File: config.mk
export PLATFORM = asap7
export DESIGN_NAME = mem_arbiter_flat
export DESIGN_NICKNAME = d
export VERILOG_FILES = /design/src/rtl/mem_arb_pkg.sv /design/src/rtl/mem_arbiter_if.sv /design/src/rtl/mem_arb_picker.sv /design/src/rtl/mem_arbiter.sv /design/src/flat_wrapper.sv
export SDC_FILE = /design/constraint.sdc
export NUM_CORES = 1
export LEC_CHECK = 0
export ABC_AREA = 0
export BUFFER_PORTS_ARGS = -buffer_cell BUFx4_ASAP7_75t_R
export CAP_MARGIN = 20
export CELL_PAD_IN_SITES_DETAIL_PLACEMENT = 1
export CELL_PAD_IN_SITES_GLOBAL_PLACEMENT = 2
export CORE_UTILIZATION = 26
export CORNER = BC
export CTS_BUF_LIST = BUFx8_ASAP7_75t_R
export CTS_CLUSTER_DIAMETER = 40
export CTS_CLUSTER_SIZE = 8
export DETAILED_ROUTE_END_ITERATION = 6
export PLACE_DENSITY = 0.83
export SLEW_MARGIN = 20
export SYNTH_ARGS = -nofsm -noshare
export SYNTH_HDL_FRONTEND = slang
export SYNTH_SLANG_ARGS = --single-unit
File: constraint.sdc
# times in ps, capacitances in fF
create_clock -name HCLK -period 300 [get_ports HCLK]
set_input_delay 15 -clock HCLK [delete_from_list [all_inputs] [get_ports HCLK]]
set_output_delay 15 -clock HCLK [all_outputs]
set_load 0.5 [all_outputs]
File: src/rtl/mem_arb_pkg.sv
// mem_arb_pkg: shared types and helpers for the memory arbiter.
// The optional watchdog is enabled with the MEM_ARB_TIMEOUT_EN macro in mem_arbiter.
package mem_arb_pkg;

    typedef enum logic [0:0] {
        ARB_IDLE = 1'b0,
        ARB_BUSY = 1'b1
    } arb_state_e;

    // Width of a port index: clog2 of the port count, never below one bit.
    function automatic int port_idx_w(input int n);
        return (n > 1) ? $clog2(n) : 1;
    endfunction

endpackage

File: src/rtl/mem_arbiter_if.sv
// mem_arbiter_if: requester-side and memory-side signals of the arbiter.
//
// Handshake: a requester holds HTRANS[i] (with its HADDR/HWRITE/HWDATA) high
// until it sees a one-cycle HREADY[i]; HERR/HRDATA are valid only with that
// pulse. On the memory side PSEL stays high with stable PADDR/PWRITE/PDATA
// until PREADY is seen high in a PSEL cycle; PREADY outside PSEL is ignored.
interface mem_arbiter_if #(
    parameter int NUM_PORTS = 2,
    parameter int ADDR_W    = 64,
    parameter int DATA_W    = 64
);
    logic [NUM_PORTS-1:0]        HTRANS;
    logic [NUM_PORTS*ADDR_W-1:0] HADDR;
    logic [NUM_PORTS-1:0]        HWRITE;
    logic [NUM_PORTS*DATA_W-1:0] HWDATA;
    logic [NUM_PORTS-1:0]        HREADY;
    logic [NUM_PORTS-1:0]        HERR;
    logic [DATA_W-1:0]           HRDATA;
    logic [NUM_PORTS-1:0]        stall;
    logic                        PSEL;
    logic [ADDR_W-1:0]           PADDR;
    logic                        PWRITE;
    logic [DATA_W-1:0]           PDATA;
    logic [DATA_W-1:0]           PRDATA;
    logic                        PREADY;

    // The arbiter itself.
    modport slave (
        input  HTRANS, HADDR, HWRITE, HWDATA, PRDATA, PREADY,
        output HREADY, HERR, HRDATA, stall, PSEL, PADDR, PWRITE, PDATA
    );

    // The environment around the arbiter: requesters plus the memory.
    modport master (
        output HTRANS, HADDR, HWRITE, HWDATA, PRDATA, PREADY,
        input  HREADY, HERR, HRDATA, stall, PSEL, PADDR, PWRITE, PDATA
    );
endinterface

File: src/rtl/mem_arb_picker.sv
// mem_arb_picker: first asserted request at or after 'start', wrapping around.
// Fixed priority uses start = 0; round-robin uses last_grant + 1.
import mem_arb_pkg::*;

module mem_arb_picker #(
    parameter int NUM_PORTS = 2,
    parameter int IW        = port_idx_w(NUM_PORTS)
) (
    input  logic [NUM_PORTS-1:0] req,
    input  logic [IW-1:0]        start,
    output logic [IW-1:0]        idx,
    output logic                 valid
);

    int j;

    // Scan the ports in circular order from start and keep the first hit.
    always_comb begin
        idx   = '0;
        valid = 1'b0;
        j     = 0;
        for (int k = 0; k < NUM_PORTS; k++) begin
            j = int'(start) + k;
            if (j >= NUM_PORTS) j = j - NUM_PORTS;
            if (!valid && req[j]) begin
                valid = 1'b1;
                idx   = IW'(j);
            end
        end
    end

endmodule

File: src/rtl/mem_arbiter.sv
// mem_arbiter: N-port arbiter in front of a single memory port.
// Define MEM_ARB_TIMEOUT_EN to enable the BUSY watchdog (TIMEOUT_CYCLES).
import mem_arb_pkg::*;

module mem_arbiter #(
    parameter int NUM_PORTS      = 2,
    parameter int ADDR_W         = 64,
    parameter int DATA_W         = 64,
    parameter int ROUND_ROBIN    = 0,
    parameter int TIMEOUT_CYCLES = 256
) (
    input  logic          HCLK,
    input  logic          HRESET,
    mem_arbiter_if.slave  bus,
    output arb_state_e    state
);

    localparam int IW = port_idx_w(NUM_PORTS);

    arb_state_e           state_q;
    logic [IW-1:0]        grant;
    logic [IW-1:0]        last_grant;
    logic [IW-1:0]        rr_start;
    logic [IW-1:0]        start;
    logic [IW-1:0]        pick_idx;
    logic                 pick_valid;
    logic [ADDR_W-1:0]    paddr;
    logic                 pwrite;
    logic [DATA_W-1:0]    pdata;
    logic                 busy;
    logic                 timeout;
    logic                 complete;
    logic [NUM_PORTS-1:0] hready;
    logic [NUM_PORTS-1:0] herr;

    assign busy     = (state_q == ARB_BUSY);
    assign rr_start = (last_grant == IW'(NUM_PORTS - 1)) ? '0 : last_grant + IW'(1);
    assign start    = (ROUND_ROBIN != 0) ? rr_start : '0;
    // A watchdog expiry completes the transaction just like PREADY does.
    assign complete = busy && (bus.PREADY || timeout);

    mem_arb_picker #(
        .NUM_PORTS (NUM_PORTS),
        .IW        (IW)
    ) u_picker (
        .req   (bus.HTRANS),
        .start (start),
        .idx   (pick_idx),
        .valid (pick_valid)
    );

`ifdef MEM_ARB_TIMEOUT_EN
    localparam int WW = (TIMEOUT_CYCLES > 1) ? $clog2(TIMEOUT_CYCLES) : 1;
    logic [WW-1:0] wdog;

    assign timeout = busy && (wdog == WW'(TIMEOUT_CYCLES - 1));

    // Count BUSY cycles without PREADY; cleared whenever a new grant is made.
    always_ff @(posedge HCLK or posedge HRESET) begin
        if (HRESET) begin
            wdog <= '0;
        end else if (!busy && pick_valid) begin
            wdog <= '0;
        end else if (busy && !bus.PREADY) begin
            wdog <= wdog + WW'(1);
        end
    end
`else
    // Without the watchdog BUSY waits for PREADY indefinitely.
    logic [31:0] unused_timeout_cycles;
    assign unused_timeout_cycles = 32'(TIMEOUT_CYCLES);
    assign timeout = 1'b0;
`endif

    // IDLE grabs the winner and latches its request; BUSY waits for completion.
    always_ff @(posedge HCLK or posedge HRESET) begin
        if (HRESET) begin
            state_q    <= ARB_IDLE;
            grant      <= '0;
            last_grant <= IW'(NUM_PORTS - 1);
            paddr      <= '0;
            pwrite     <= 1'b0;
            pdata      <= '0;
        end else begin
            case (state_q)
                ARB_IDLE: begin
                    if (pick_valid) begin
                        state_q    <= ARB_BUSY;
                        grant      <= pick_idx;
                        last_grant <= pick_idx;
                        paddr      <= bus.HADDR[int'(pick_idx)*ADDR_W +: ADDR_W];
                        pwrite     <= bus.HWRITE[pick_idx];
                        pdata      <= bus.HWDATA[int'(pick_idx)*DATA_W +: DATA_W];
                    end
                end
                ARB_BUSY: begin
                    if (complete) state_q <= ARB_IDLE;
                end
                default: state_q <= ARB_IDLE;
            endcase
        end
    end

    // Completion pulse to the winner; error only when the watchdog beat PREADY.
    always_comb begin
        hready = '0;
        herr   = '0;
        if (complete) begin
            hready[grant] = 1'b1;
            herr[grant]   = timeout && !bus.PREADY;
        end
    end

    assign bus.HREADY = hready;
    assign bus.HERR   = herr;
    assign bus.HRDATA = bus.PRDATA;
    assign bus.stall  = bus.HTRANS & ~hready;
    assign bus.PSEL   = busy;
    assign bus.PADDR  = paddr;
    assign bus.PWRITE = pwrite;
    assign bus.PDATA  = pdata;
    assign state      = state_q;

endmodule

File: src/flat_wrapper.sv
// flat-port wrapper written by rule: the top's interface ports become plain ports
module mem_arbiter_flat 
#(
    parameter int NUM_PORTS      = 2,
    parameter int ADDR_W         = 64,
    parameter int DATA_W         = 64,
    parameter int ROUND_ROBIN    = 0,
    parameter int TIMEOUT_CYCLES = 256
)
  (HCLK, HRESET, state, bus_HTRANS, bus_HADDR, bus_HWRITE, bus_HWDATA, bus_PRDATA, bus_PREADY, bus_HREADY, bus_HERR, bus_HRDATA, bus_stall, bus_PSEL, bus_PADDR, bus_PWRITE, bus_PDATA);
  mem_arbiter_if #(.NUM_PORTS(NUM_PORTS), .ADDR_W(ADDR_W), .DATA_W(DATA_W)) bus_i ();
  input  logic HCLK;
  input  logic HRESET;
  output arb_state_e state;
  input wire logic [$bits(bus_i.HTRANS)-1:0] bus_HTRANS;
  input wire logic [$bits(bus_i.HADDR)-1:0] bus_HADDR;
  input wire logic [$bits(bus_i.HWRITE)-1:0] bus_HWRITE;
  input wire logic [$bits(bus_i.HWDATA)-1:0] bus_HWDATA;
  input wire logic [$bits(bus_i.PRDATA)-1:0] bus_PRDATA;
  input wire logic [$bits(bus_i.PREADY)-1:0] bus_PREADY;
  output wire logic [$bits(bus_i.HREADY)-1:0] bus_HREADY;
  output wire logic [$bits(bus_i.HERR)-1:0] bus_HERR;
  output wire logic [$bits(bus_i.HRDATA)-1:0] bus_HRDATA;
  output wire logic [$bits(bus_i.stall)-1:0] bus_stall;
  output wire logic [$bits(bus_i.PSEL)-1:0] bus_PSEL;
  output wire logic [$bits(bus_i.PADDR)-1:0] bus_PADDR;
  output wire logic [$bits(bus_i.PWRITE)-1:0] bus_PWRITE;
  output wire logic [$bits(bus_i.PDATA)-1:0] bus_PDATA;
  assign bus_i.HTRANS = bus_HTRANS;
  assign bus_i.HADDR = bus_HADDR;
  assign bus_i.HWRITE = bus_HWRITE;
  assign bus_i.HWDATA = bus_HWDATA;
  assign bus_i.PRDATA = bus_PRDATA;
  assign bus_i.PREADY = bus_PREADY;
  assign bus_HREADY = bus_i.HREADY;
  assign bus_HERR = bus_i.HERR;
  assign bus_HRDATA = bus_i.HRDATA;
  assign bus_stall = bus_i.stall;
  assign bus_PSEL = bus_i.PSEL;
  assign bus_PADDR = bus_i.PADDR;
  assign bus_PWRITE = bus_i.PWRITE;
  assign bus_PDATA = bus_i.PDATA;
  mem_arbiter #(.NUM_PORTS(NUM_PORTS), .ADDR_W(ADDR_W), .DATA_W(DATA_W), .ROUND_ROBIN(ROUND_ROBIN), .TIMEOUT_CYCLES(TIMEOUT_CYCLES)) u_core (.HCLK(HCLK), .HRESET(HRESET), .bus(bus_i), .state(state));
endmodule
==> out/results.tsv, run 1 <==
stage	metric	value	unit
route	drc	0	
timing	setup_violations	0	
global_route	busiest_layer	M2	
route	routed_wl	4.13	mm
run_status	status	complete, no violations	
yosys	yosysTopAreaCell	DFFASRHQNx1	
global_route	grt_pass1_vias	10800	
route	viasPerCell	6.57	
placement	dp_hpwl	2.83	mm
placement	dpl.cell_count	1367	
critical_path	worstPathMaxFanout	44	
yosys	synth-seq-cells	131	
power	cellPowerDensity	14200	nW/um^2
final_layout	layout-drive-gt1-share	55.9	%
route	m2_length	1.45	mm
timing	drv_slew	0	
power	seqPwrFrac	37.4	%
global_route	gr-usage-m2	20.2	%
power	p_int	1.74	mW
critical_path	worstSetupPathType	register to output port	
clocking	clock_latency	48	ps
final_layout	fill_cells	2713	
clocking	root_buffer	BUFx8	
global_route	grt_pass1_wl	6.19	mm
route	m3_length	1.85	mm
yosys	syn_inst	802	
timing	tns	0	ps
critical_path	cp-end-kind	output port	
die	start_util	26.3	%
global_route	use_m3	18.4	%
critical_path	r2r_slack	86	ps
hold_path	holdPathStages	3	
timing	period_share	84.8	%
power	pwr-share-comb	39.3	%
power	vdd_drop_max	0.00388	V
clocking	cts_buffers	17	
clocking	htree_levels	4	
die	floorplan.core_area	412	um^2
final_layout	regArea	49.7	um^2
route	vias	10900	
timing	worst_pin_slew	237	ps
clocking	clk_pin_slew	11	ps
timing	slew_headroom	25.9	%
critical_path	critPathLaunchType	register	
yosys	yosysWarnings	1	
hold_path	min_from	bus_HADDR[21]	
yosys	synth_area	108	um^2
power	p_clk_share	23.3	%
route	postRouteAntennaNets	0	
yosys	synth.area.top_cells	DFFASRHQNx1 (46%), OA211x2 (14%), OR4x1 (12%)	
clocking	cts_max_path_buffers	2	
final_layout	multi_input_area	40.6	um^2
yosys	async_reset_ff_share	100	%
final_layout	fin_nets	1820	
route	wl_per_cell	2.49	um
critical_path	reg2reg_to	u_core.bus.PADDR[44]	
timing	rsz0062_at_grt	false	
flow_run	maxCapViolCount	0	
power	p_sw_share	29.0	%
critical_path	worstRegToRegCells	4	
yosys	synth_cell_types	21	
yosys	synth_common_cells	DFFASRHQNx1 (131), INVx1 (131), NAND2x1 (131)	
yosys	synth-seq-area-share	45.8	%
route	dr_wl_m4	519	um
final_layout	syn_to_final_growth	59.0	%
timing	timing.final.hold_violations	0	
global_route	gr-usage-all-layers	9.86	%
global_route	grt_overflow_total	0	
yosys	synth.avg_cell_area	0.135	um^2
die	dieArea	503	um^2
final_layout	finalNonFillerCells	1655	
timing	fin_skew	2.06	ps
clocking	post_cts_resize_count	0	
global_route	grt_start_max_net_pins	61	
die	io-pin-count	528	
power	total_power	2.45	mW
timing	finalCriticalPeriod	254	ps
yosys	synth_top_area_share	45.8	%
die	rows	75	
placement	place_congestion	0.552	
die	die_h	22.4	um
power	p_switching	0.709	mW
placement	port_buffers	397	
timing	fmax	3930	MHz
clocking	cts_tree	done	
critical_path	worstPathRequired	285	ps
critical_path	reg2reg_from	u_core.bus.PSEL	
hold_path	worstHoldPathType	input pin to register	
route	first_iter_violations	185	
final_layout	antennaDiodeCount	0	
yosys	synthFlopType	DFFASRHQNx1	
global_route	gr-usage-m4	5.52	%
power	p_leak	95.9	nW
critical_path	cp.arrival	239	ps
route	drt-pass1-iter-count	4	
clocking	clock-sinks	131	
hold_path	worstHoldEndpoint	u_core.bus.PADDR[21]	
die	die_w	22.4	um
==> flip-flops by register name, indices dropped and copies added, names as in the netlist <==
signal / count
u_core.bus.PADDR: 64
u_core.bus.PWRITE: 1
u_core.grant: 1
u_core.bus.PSEL: 1
u_core.bus.PDATA: 64
==> per-stage QoR <==
stage               setup slack [ps]  hold slack, ps  area, um^2  utilization (%)
finish                          45.7            4.07         172             41.8
detailed placement              96.9            30.0         150             36.3
floorplan                       41.1            20.7         114                -
global route                    37.0          0.0975         172             41.8
global placement                98.8            30.0         150             36.3
CTS                             45.5          0.0311         172             41.7
==> layout make-up <==
| cell class | instances | share of cell area [%] |
|---|---|---|
| clock buffer | 20 | 2.03 |
| clock inverter | 11 | 0.338 |
| inverter | 133 | 3.42 |
| multi-input combinational | 398 | 23.5 |
| sequential | 131 | 28.8 |
| tap | 150 | 2.54 |
| tie | 133 | 3.38 |
| timing repair buffer | 679 | 35.9 |
==> layout by cell type (no fill, tap or decap), drive strengths merged <==
cell type	n
OA211	129
NOR2	1
AO21	1
BUF	699
NAND2	131
INV	144
TIEHI	131
AND3	2
AND2	1
OR2	1
OAI21	1
DFFASRHQN	131
OR4	129
OA21	2
TIELO	2
==> critical path, cell delays in order (launching register included) <==
cell and delay, ps:
DFFASRHQNx1 60, INVx3 14, BUFx3 42, AND3x1 35
NOR2x1 9, BUFx4 20
==> how the worst max path moves through the flow <==
stage | startpoint | end | slack [ps] | cells past startpoint
finish | u_core.bus.PSEL | bus_stall[1] | 46 | 5
global route | u_core.bus.PSEL | bus_stall[1] | 37 | 5
CTS | u_core.bus.PSEL | bus_stall[1] | 45 | 5
detailed placement | u_core.bus.PSEL | u_core.bus.PDATA[12] | 97 | 3
global placement | u_core.bus.PSEL | u_core.bus.PDATA[11] | 99 | 3
floorplan | HRESET | u_core.bus.PADDR[0] | 41 | 1
==> power by group through the flow <==
stage	Combinational, mW	Sequential, mW	Clock, mW
final	0.962	0.916	0.570
after global routing	1.01	0.925	0.603
after CTS	0.965	0.916	0.581
after detailed placement	0.889	0.927	0
after global placement	0.884	0.926	0
after floorplan	0.489	0.922	0
==> metal layers <==
metal,up-vias,part of all wire (%)
M7,-,0
M6,8,0.68
M5,40,6.8
M4,329,13
M3,797,45
M2,5778,35
M1,3914,-
==> logic make-up (layout without fill, tap and decap cells) <==
group                  after synthesis  after routing  synth area share [%]
buffers and inverters              271            843                  16.7
AND/OR/NAND/NOR                    265            265                  23.1
AO/OA/AOI/OAI                      133            133                  14.3
flip-flops                         131            131                  45.8
other                                2            133                0.0807
==> timing repair <==
item                                   CTS  global route
setup buffers                            0             0
endpoints found under the hold margin  141             4
hold buffers                           253             4
setup endpoints to repair                0             0
Power figures use the tool's default switching activity.
==> run 2: changes to the inputs <==
==> constraint.sdc (replaced) <==
# times in ps, capacitances in fF
create_clock -name HCLK -period 260 [get_ports HCLK]
set_input_delay 13 -clock HCLK [delete_from_list [all_inputs] [get_ports HCLK]]
set_output_delay 13 -clock HCLK [all_outputs]
set_load 0.5 [all_outputs]
==> out/results.tsv, run 2 (synthesis results as in run 1) <==
stage	metric	value	unit	change
power	vdd_drop_max	0.00514	V	was 0.00388 V
critical_path	worstPathMaxFanout	69		was 44
final_layout	multi_input_area	40.6	um^2	unchanged
critical_path	worstSetupPathType	register to output port		unchanged
global_route	gr-usage-m2	20.0	%	was 20.2%
route	routed_wl	4.13	mm	about the same
final_layout	layout-drive-gt1-share	56.4	%	was 55.9%
critical_path	crit_slowest_cell	DFFASRHQNx1		unchanged
placement	place_congestion	0.549		was 0.552
die	io-pin-count	528		unchanged
final_layout	fin_nets	1827		was 1820
final_layout	final_cell_mix	BUFx4 (397), BUFx2 (263), INVx1 (132), DFFASRHQNx1 (131), TIEHIx1 (131)		was BUFx4 (397), BUFx2 (257), INVx1 (136), DFFASRHQNx1 (131), TIEHIx1 (131)
hold_path	worstHoldPathType	input pin to register		unchanged
clocking	clock-sinks	131		unchanged
clocking	clock_latency	49	ps	was 48 ps
clocking	clk_pin_slew	14	ps	was 11 ps
die	rows	75		unchanged
global_route	grt_overflow_total	0		unchanged
clocking	root_buffer	BUFx8		unchanged
critical_path	worstRegToRegCells	4		unchanged
clocking	post_cts_resize_count	0		unchanged
final_layout	antennaDiodeCount	0		unchanged
die	start_util	26.3	%	unchanged
route	postRouteAntennaNets	0		unchanged
critical_path	worstPathRequired	247	ps	was 285 ps
power	total_power	2.90	mW	was 2.45 mW
power	p_leak	97.2	nW	was 95.9 nW
global_route	grt_start_max_net_pins	94		was 61
run_status	status	complete, no violations		unchanged
clocking	cts_buffers	17		unchanged
critical_path	crit_path_start	u_core.bus.PSEL		unchanged
route	first_iter_violations	211		was 185
timing	fin_skew	3.06	ps	was 2.06 ps
critical_path	cp-end-kind	output port		unchanged
final_layout	fill_cells	2698		was 2713
timing	finalCriticalPeriod	235	ps	
route	wl_per_cell	2.48	um	was 2.49 um
critical_path	worstSetupEndpoint	bus_stall[1]		unchanged
critical_path	critPathMaxStageDelay	60	ps	about the same
timing	period_share	90.2	%	
critical_path	cp.arrival	222	ps	was 239 ps
die	die_w	22.4	um	unchanged
route	m3_length	1.90	mm	was 1.85 mm
timing	slew_headroom	37.9	%	was 25.9%
placement	dpl-instance-area	150	um^2	about the same
placement	post-place-ws	70.6	ps	was 96.9 ps
placement	dp_hpwl	2.78	mm	was 2.83 mm
timing	timing.final.hold_violations	0		unchanged
flow_run	maxCapViolCount	0		unchanged
timing	rsz0062_at_grt	false		unchanged
timing	setup_violations	0		unchanged
route	m2_length	1.44	mm	was 1.45 mm
die	floorplan.core_area	412	um^2	unchanged
route	dr_wl_m4	491	um	was 519 um
global_route	busiest_layer	M2		unchanged
critical_path	r2r_slack	26	ps	was 86 ps
timing	drv_slew	0		unchanged
global_route	gr-usage-m4	5.23	%	was 5.52%
final_layout	syn_to_final_growth	60.5	%	was 59.0%
critical_path	reg2reg_from	u_core.bus.PSEL		unchanged
critical_path	critPathLaunchType	register		unchanged
final_layout	fin_area	174	um^2	was 172 um^2
global_route	gr-usage-all-layers	9.85	%	was 9.86%
clocking	htree_levels	4		unchanged
power	cellPowerDensity	16700	nW/um^2	was 14200 nW/um^2
placement	port_buffers	397		unchanged
clocking	cts_tree	done		unchanged
final_layout	final_core_utilization	42.2	%	was 41.8%
timing	tns	0	ps	unchanged
final_layout	finalNonFillerCells	1663		was 1655
clocking	cts_max_path_buffers	2		unchanged
final_layout	final_common_cell	BUFx4		unchanged
global_route	grt_pass1_vias	10800		about the same
critical_path	crit_chain	INVx3 > BUFx6f > AND3x1 > NOR2x1 > BUFx4		was INVx3 > BUFx3 > AND3x1 > NOR2x1 > BUFx4
route	drt-pass1-iter-count	3		was 4
route	vias	10900		about the same
die	die_h	22.4	um	unchanged
global_route	use_m3	18.8	%	was 18.4%
timing	worst_slack	25.4	ps	was 45.7 ps
route	viasPerCell	6.54		was 6.57
die	dieArea	503	um^2	unchanged
final_layout	regArea	49.7	um^2	unchanged
route	drc	0		unchanged
global_route	grt_pass1_wl	6.21	mm	was 6.19 mm
timing	worst_hold_slack	5.33	ps	was 4.07 ps
placement	dpl.cell_count	1367		unchanged
timing	fmax	4260	MHz	
timing	worst_pin_slew	199	ps	was 237 ps
critical_path	reg2reg_to	u_core.bus.PADDR[13]		was u_core.bus.PADDR[44]
==> run 2: cell count changes in the layout (fill, tap and decap cells not counted), sizes merged <==
cell  previous run  this run
INV            144       142
BUF            699       709
==> run 2: worst min-delay path by stage <==
| stage | startpoint | end | cells past startpoint |
|---|---|---|---|
| 2_1_floorplan | bus_PREADY | u_core.bus.PSEL | 2 |
| 3_3_place_gp | bus_PRDATA[15] | bus_HRDATA[15] | 0 |
| 3_5_place_dp | bus_PRDATA[15] | bus_HRDATA[15] | 0 |
| 4_1_cts | bus_HWDATA[95] | u_core.bus.PDATA[31] | 3 |
| 5_1_grt | bus_HWDATA[95] | u_core.bus.PDATA[31] | 3 |
| 6_report | bus_HWDATA[95] | u_core.bus.PDATA[31] | 3 |
==> run 2: repair_timing <==
item | CTS | global route
hold buffers | 263 | 0
hold endpoints to repair | 164 | 0
setup buffers | 0 | 0
==> run 2: routing by layer <==
metal,vias to the layer above,part of all wire (%)
M7,-,0
M6,12,0.68
M5,42,6.6
M4,328,12
M3,742,46
M2,5830,35
M1,3929,-
==> run 2: final cells by class <==
type / count / area share [%]
repair buffers: 686 / 36.2
clock inverters: 9 / 0.369
tie cells: 133 / 3.34
clock buffers: 23 / 2.31
flip-flops and latches: 131 / 28.5
multi-input cells: 398 / 23.3
well taps: 150 / 2.51
inverters: 133 / 3.39
==> run 2: report_power, final <==
group / leakage [nW] / switching, mW / internal [mW] / total [mW]
Combinational: 77.1 / 0.389 / 0.725 / 1.11
Sequential: 16.1 / 0.130 / 0.927 / 1.06
Clock: 3.92 / 0.314 / 0.413 / 0.727
==> run 2: worst max-delay path: cells and delay by family, from the launching register on <==
kind / cells / cell delay [ps]
flops: 1 / 60
buf+inv: 3 / 57
simple gates: 2 / 43
==> run 3: changes to the inputs <==
--- a/config.mk
+++ b/config.mk
@@ -16,7 +16,7 @@
 export CTS_CLUSTER_DIAMETER = 40
 export CTS_CLUSTER_SIZE = 8
 export DETAILED_ROUTE_END_ITERATION = 6
-export PLACE_DENSITY = 0.83
+export PLACE_DENSITY = 0.87
 export SLEW_MARGIN = 20
 export SYNTH_ARGS = -nofsm -noshare
 export SYNTH_HDL_FRONTEND = slang
==> out/results.tsv, run 3 (synthesis results as in run 1) <==
stage	metric	value	unit	change
die	rows	75		unchanged
power	p_clk_share	24.4	%	was 25.1%
critical_path	crit_chain	INVx3 > BUFx6f > AND3x1 > NOR2x1 > BUFx4		unchanged
critical_path	critPathMaxStageDelay	60	ps	about the same
route	postRouteAntennaNets	0		unchanged
placement	port_buffers	397		unchanged
global_route	grt_start_max_net_pins	46		was 94
flow_run	maxCapViolCount	0		unchanged
placement	post-place-ws	61.5	ps	was 70.6 ps
power	p_sw_share	29.3	%	was 28.7%
critical_path	cp-end-kind	output port		unchanged
route	vias	11000		was 10900
clocking	cts_buffers	17		unchanged
clocking	cts_max_path_buffers	2		unchanged
clocking	root_buffer	BUFx8		unchanged
critical_path	reg2reg_to	u_core.bus.PADDR[49]		was u_core.bus.PADDR[13]
final_layout	fin_nets	1825		was 1827
global_route	grt_pass1_wl	6.34	mm	was 6.21 mm
die	dieArea	503	um^2	unchanged
power	p_int	2.03	mW	was 2.07 mW
final_layout	final_common_cell	BUFx4		unchanged
placement	dp_hpwl	2.89	mm	was 2.78 mm
clocking	clk_pin_slew	13	ps	was 14 ps
timing	worst_pin_slew	96.0	ps	was 199 ps
critical_path	crit_slowest_cell	DFFASRHQNx1		unchanged
route	viasPerCell	6.61		was 6.54
critical_path	worstPathRequired	247	ps	about the same
hold_path	holdPathStages	3		unchanged
final_layout	final_cell_mix	BUFx4 (397), BUFx2 (264), INVx1 (132), DFFASRHQNx1 (131), TIEHIx1 (131)		was BUFx4 (397), BUFx2 (263), INVx1 (132), DFFASRHQNx1 (131), TIEHIx1 (131)
clocking	cts_tree	done		unchanged
power	seqPwrFrac	36.9	%	was 36.5%
route	dr_wl_m4	530	um	was 491 um
final_layout	antennaDiodeCount	0		unchanged
timing	drv_slew	0		unchanged
power	p_leak	96.2	nW	was 97.2 nW
critical_path	worstSetupPathType	register to output port		unchanged
route	drc	0		unchanged
global_route	grt_overflow_total	0		unchanged
critical_path	cp.arrival	237	ps	was 222 ps
power	vdd_drop_max	0.00415	V	was 0.00514 V
final_layout	syn_to_final_growth	59.6	%	was 60.5%
clocking	post_cts_resize_count	0		unchanged
timing	slew_headroom	70.0	%	was 37.9%
die	floorplan.core_area	412	um^2	unchanged
final_layout	final_core_utilization	42.0	%	was 42.2%
critical_path	worstRegToRegCells	4		unchanged
final_layout	layout-drive-gt1-share	56.3	%	was 56.4%
clocking	htree_levels	4		unchanged
global_route	gr-usage-all-layers	10.1	%	was 9.85%
route	routed_wl	4.23	mm	was 4.13 mm
clocking	clock_latency	49	ps	about the same
hold_path	worstHoldPathType	input pin to register		unchanged
critical_path	worstPathMaxFanout	40		was 69
route	first_iter_violations	189		was 211
critical_path	reg2reg_from	u_core.bus.PSEL		unchanged
placement	place_congestion	0.556		was 0.549
timing	worst_slack	9.83	ps	was 25.4 ps
timing	finalCriticalPeriod	250	ps	was 235 ps
critical_path	critPathLaunchType	register		unchanged
critical_path	r2r_slack	54	ps	was 26 ps
route	drt-pass1-iter-count	3		unchanged
hold_path	min_from	bus_HADDR[101]		was bus_HWDATA[95]
timing	timing.final.hold_violations	0		unchanged
die	io-pin-count	528		unchanged
die	die_h	22.4	um	unchanged
die	die_w	22.4	um	unchanged
clocking	cts_setup_buffers	0		unchanged
clocking	clock-sinks	131		unchanged
power	pwr-share-comb	38.7	%	was 38.4%
power	cellPowerDensity	16600	nW/um^2	was 16700 nW/um^2
route	m2_length	1.45	mm	was 1.44 mm
timing	tns	0	ps	unchanged
die	start_util	26.3	%	unchanged
timing	fin_skew	3.11	ps	was 3.06 ps
power	p_switching	0.842	mW	was 0.833 mW
timing	fmax	4000	MHz	was 4260 MHz
route	wl_per_cell	2.55	um	was 2.48 um
timing	period_share	96.2	%	was 90.2%
hold_path	worstHoldEndpoint	u_core.bus.PADDR[37]		was u_core.bus.PDATA[31]
timing	rsz0062_at_grt	false		unchanged
run_status	status	complete, no violations		unchanged
global_route	grt_pass1_vias	10900		was 10800
route	m3_length	1.90	mm	about the same
timing	setup_violations	0		unchanged
run 3: cell types whose count changed in the layout (fill, tap and decap cells not counted), sizes merged:
cell / change
INV: +2
BUF: -4
run 3: what timing repair did:
action                     in CTS  in global routing
hold buffers                  264                  0
hold endpoints to repair      160                  0
setup endpoints to repair       0                  0
run 3: power by group through the flow:
stage,registers (mW),clock network (mW),logic [mW]
2_1_floorplan,1.06,0,0.565
3_3_place_gp,1.07,0,1.02
3_5_place_dp,1.07,0,1.02
4_1_cts,1.06,0.711,1.11
5_1_grt,1.07,0.736,1.16
6_report,1.06,0.700,1.11
run 3: cell type report:
| type | count | area [um^2] |
|---|---|---|
| multi-input cells | 398 | 40.6 |
| fillers | 2697 | 239 |
| tie cells | 133 | 5.82 |
| inverters | 133 | 5.89 |
| repair buffers | 684 | 62.2 |
| clock buffers | 21 | 3.67 |
| well taps | 150 | 4.37 |
| clock inverters | 11 | 0.729 |
| flip-flops and latches | 131 | 49.7 |
run 3: metal layers:
metal / vias to the layer above / part of all wire [%] / GRT usage (%)
M1: 3925 / - / -
M2: 5808 / 34 / 20.8
M3: 849 / 45 / 18.9
M4: 344 / 13 / 5.01
M5: 48 / 7.4 / 4.74
M6: 0 / 0.92 / 0.864
M7: - / 0 / 0
run 3: critical path, delay by kind of cell, from the launching register on:
| kind | cells | cell delay (ps) |
|---|---|---|
| DFF | 1 | 60 |
| buffers and inverters | 3 | 73 |
| and+or+nand+nor | 2 | 40 |
run 3: per-stage QoR:
stage	total power, mW	std cells	area [um^2]	hold slack (ps)
after floorplan	1.63	933	114	18.7
after global placement	2.09	1365	149	26.0
after detailed placement	2.09	1365	149	26.0
after CTS	2.88	1661	173	1.79
after global routing	2.97	1661	173	1.91
final	2.87	1661	173	5.06
run 3: worst max path at each step:
| stage | from | endpoint | slack, ps | depth (start not counted) |
|---|---|---|---|---|
| floorplan | HRESET | u_core.bus.PADDR[0] | 3 | 1 |
| global placement | u_core.bus.PSEL | u_core.bus.PDATA[6] | 65 | 4 |
| detailed placement | u_core.bus.PSEL | u_core.bus.PADDR[49] | 61 | 4 |
| CTS | u_core.bus.PSEL | bus_stall[1] | 9 | 5 |
| global route | u_core.bus.PSEL | bus_stall[1] | 2 | 5 |
| finish | u_core.bus.PSEL | bus_stall[1] | 10 | 5 |
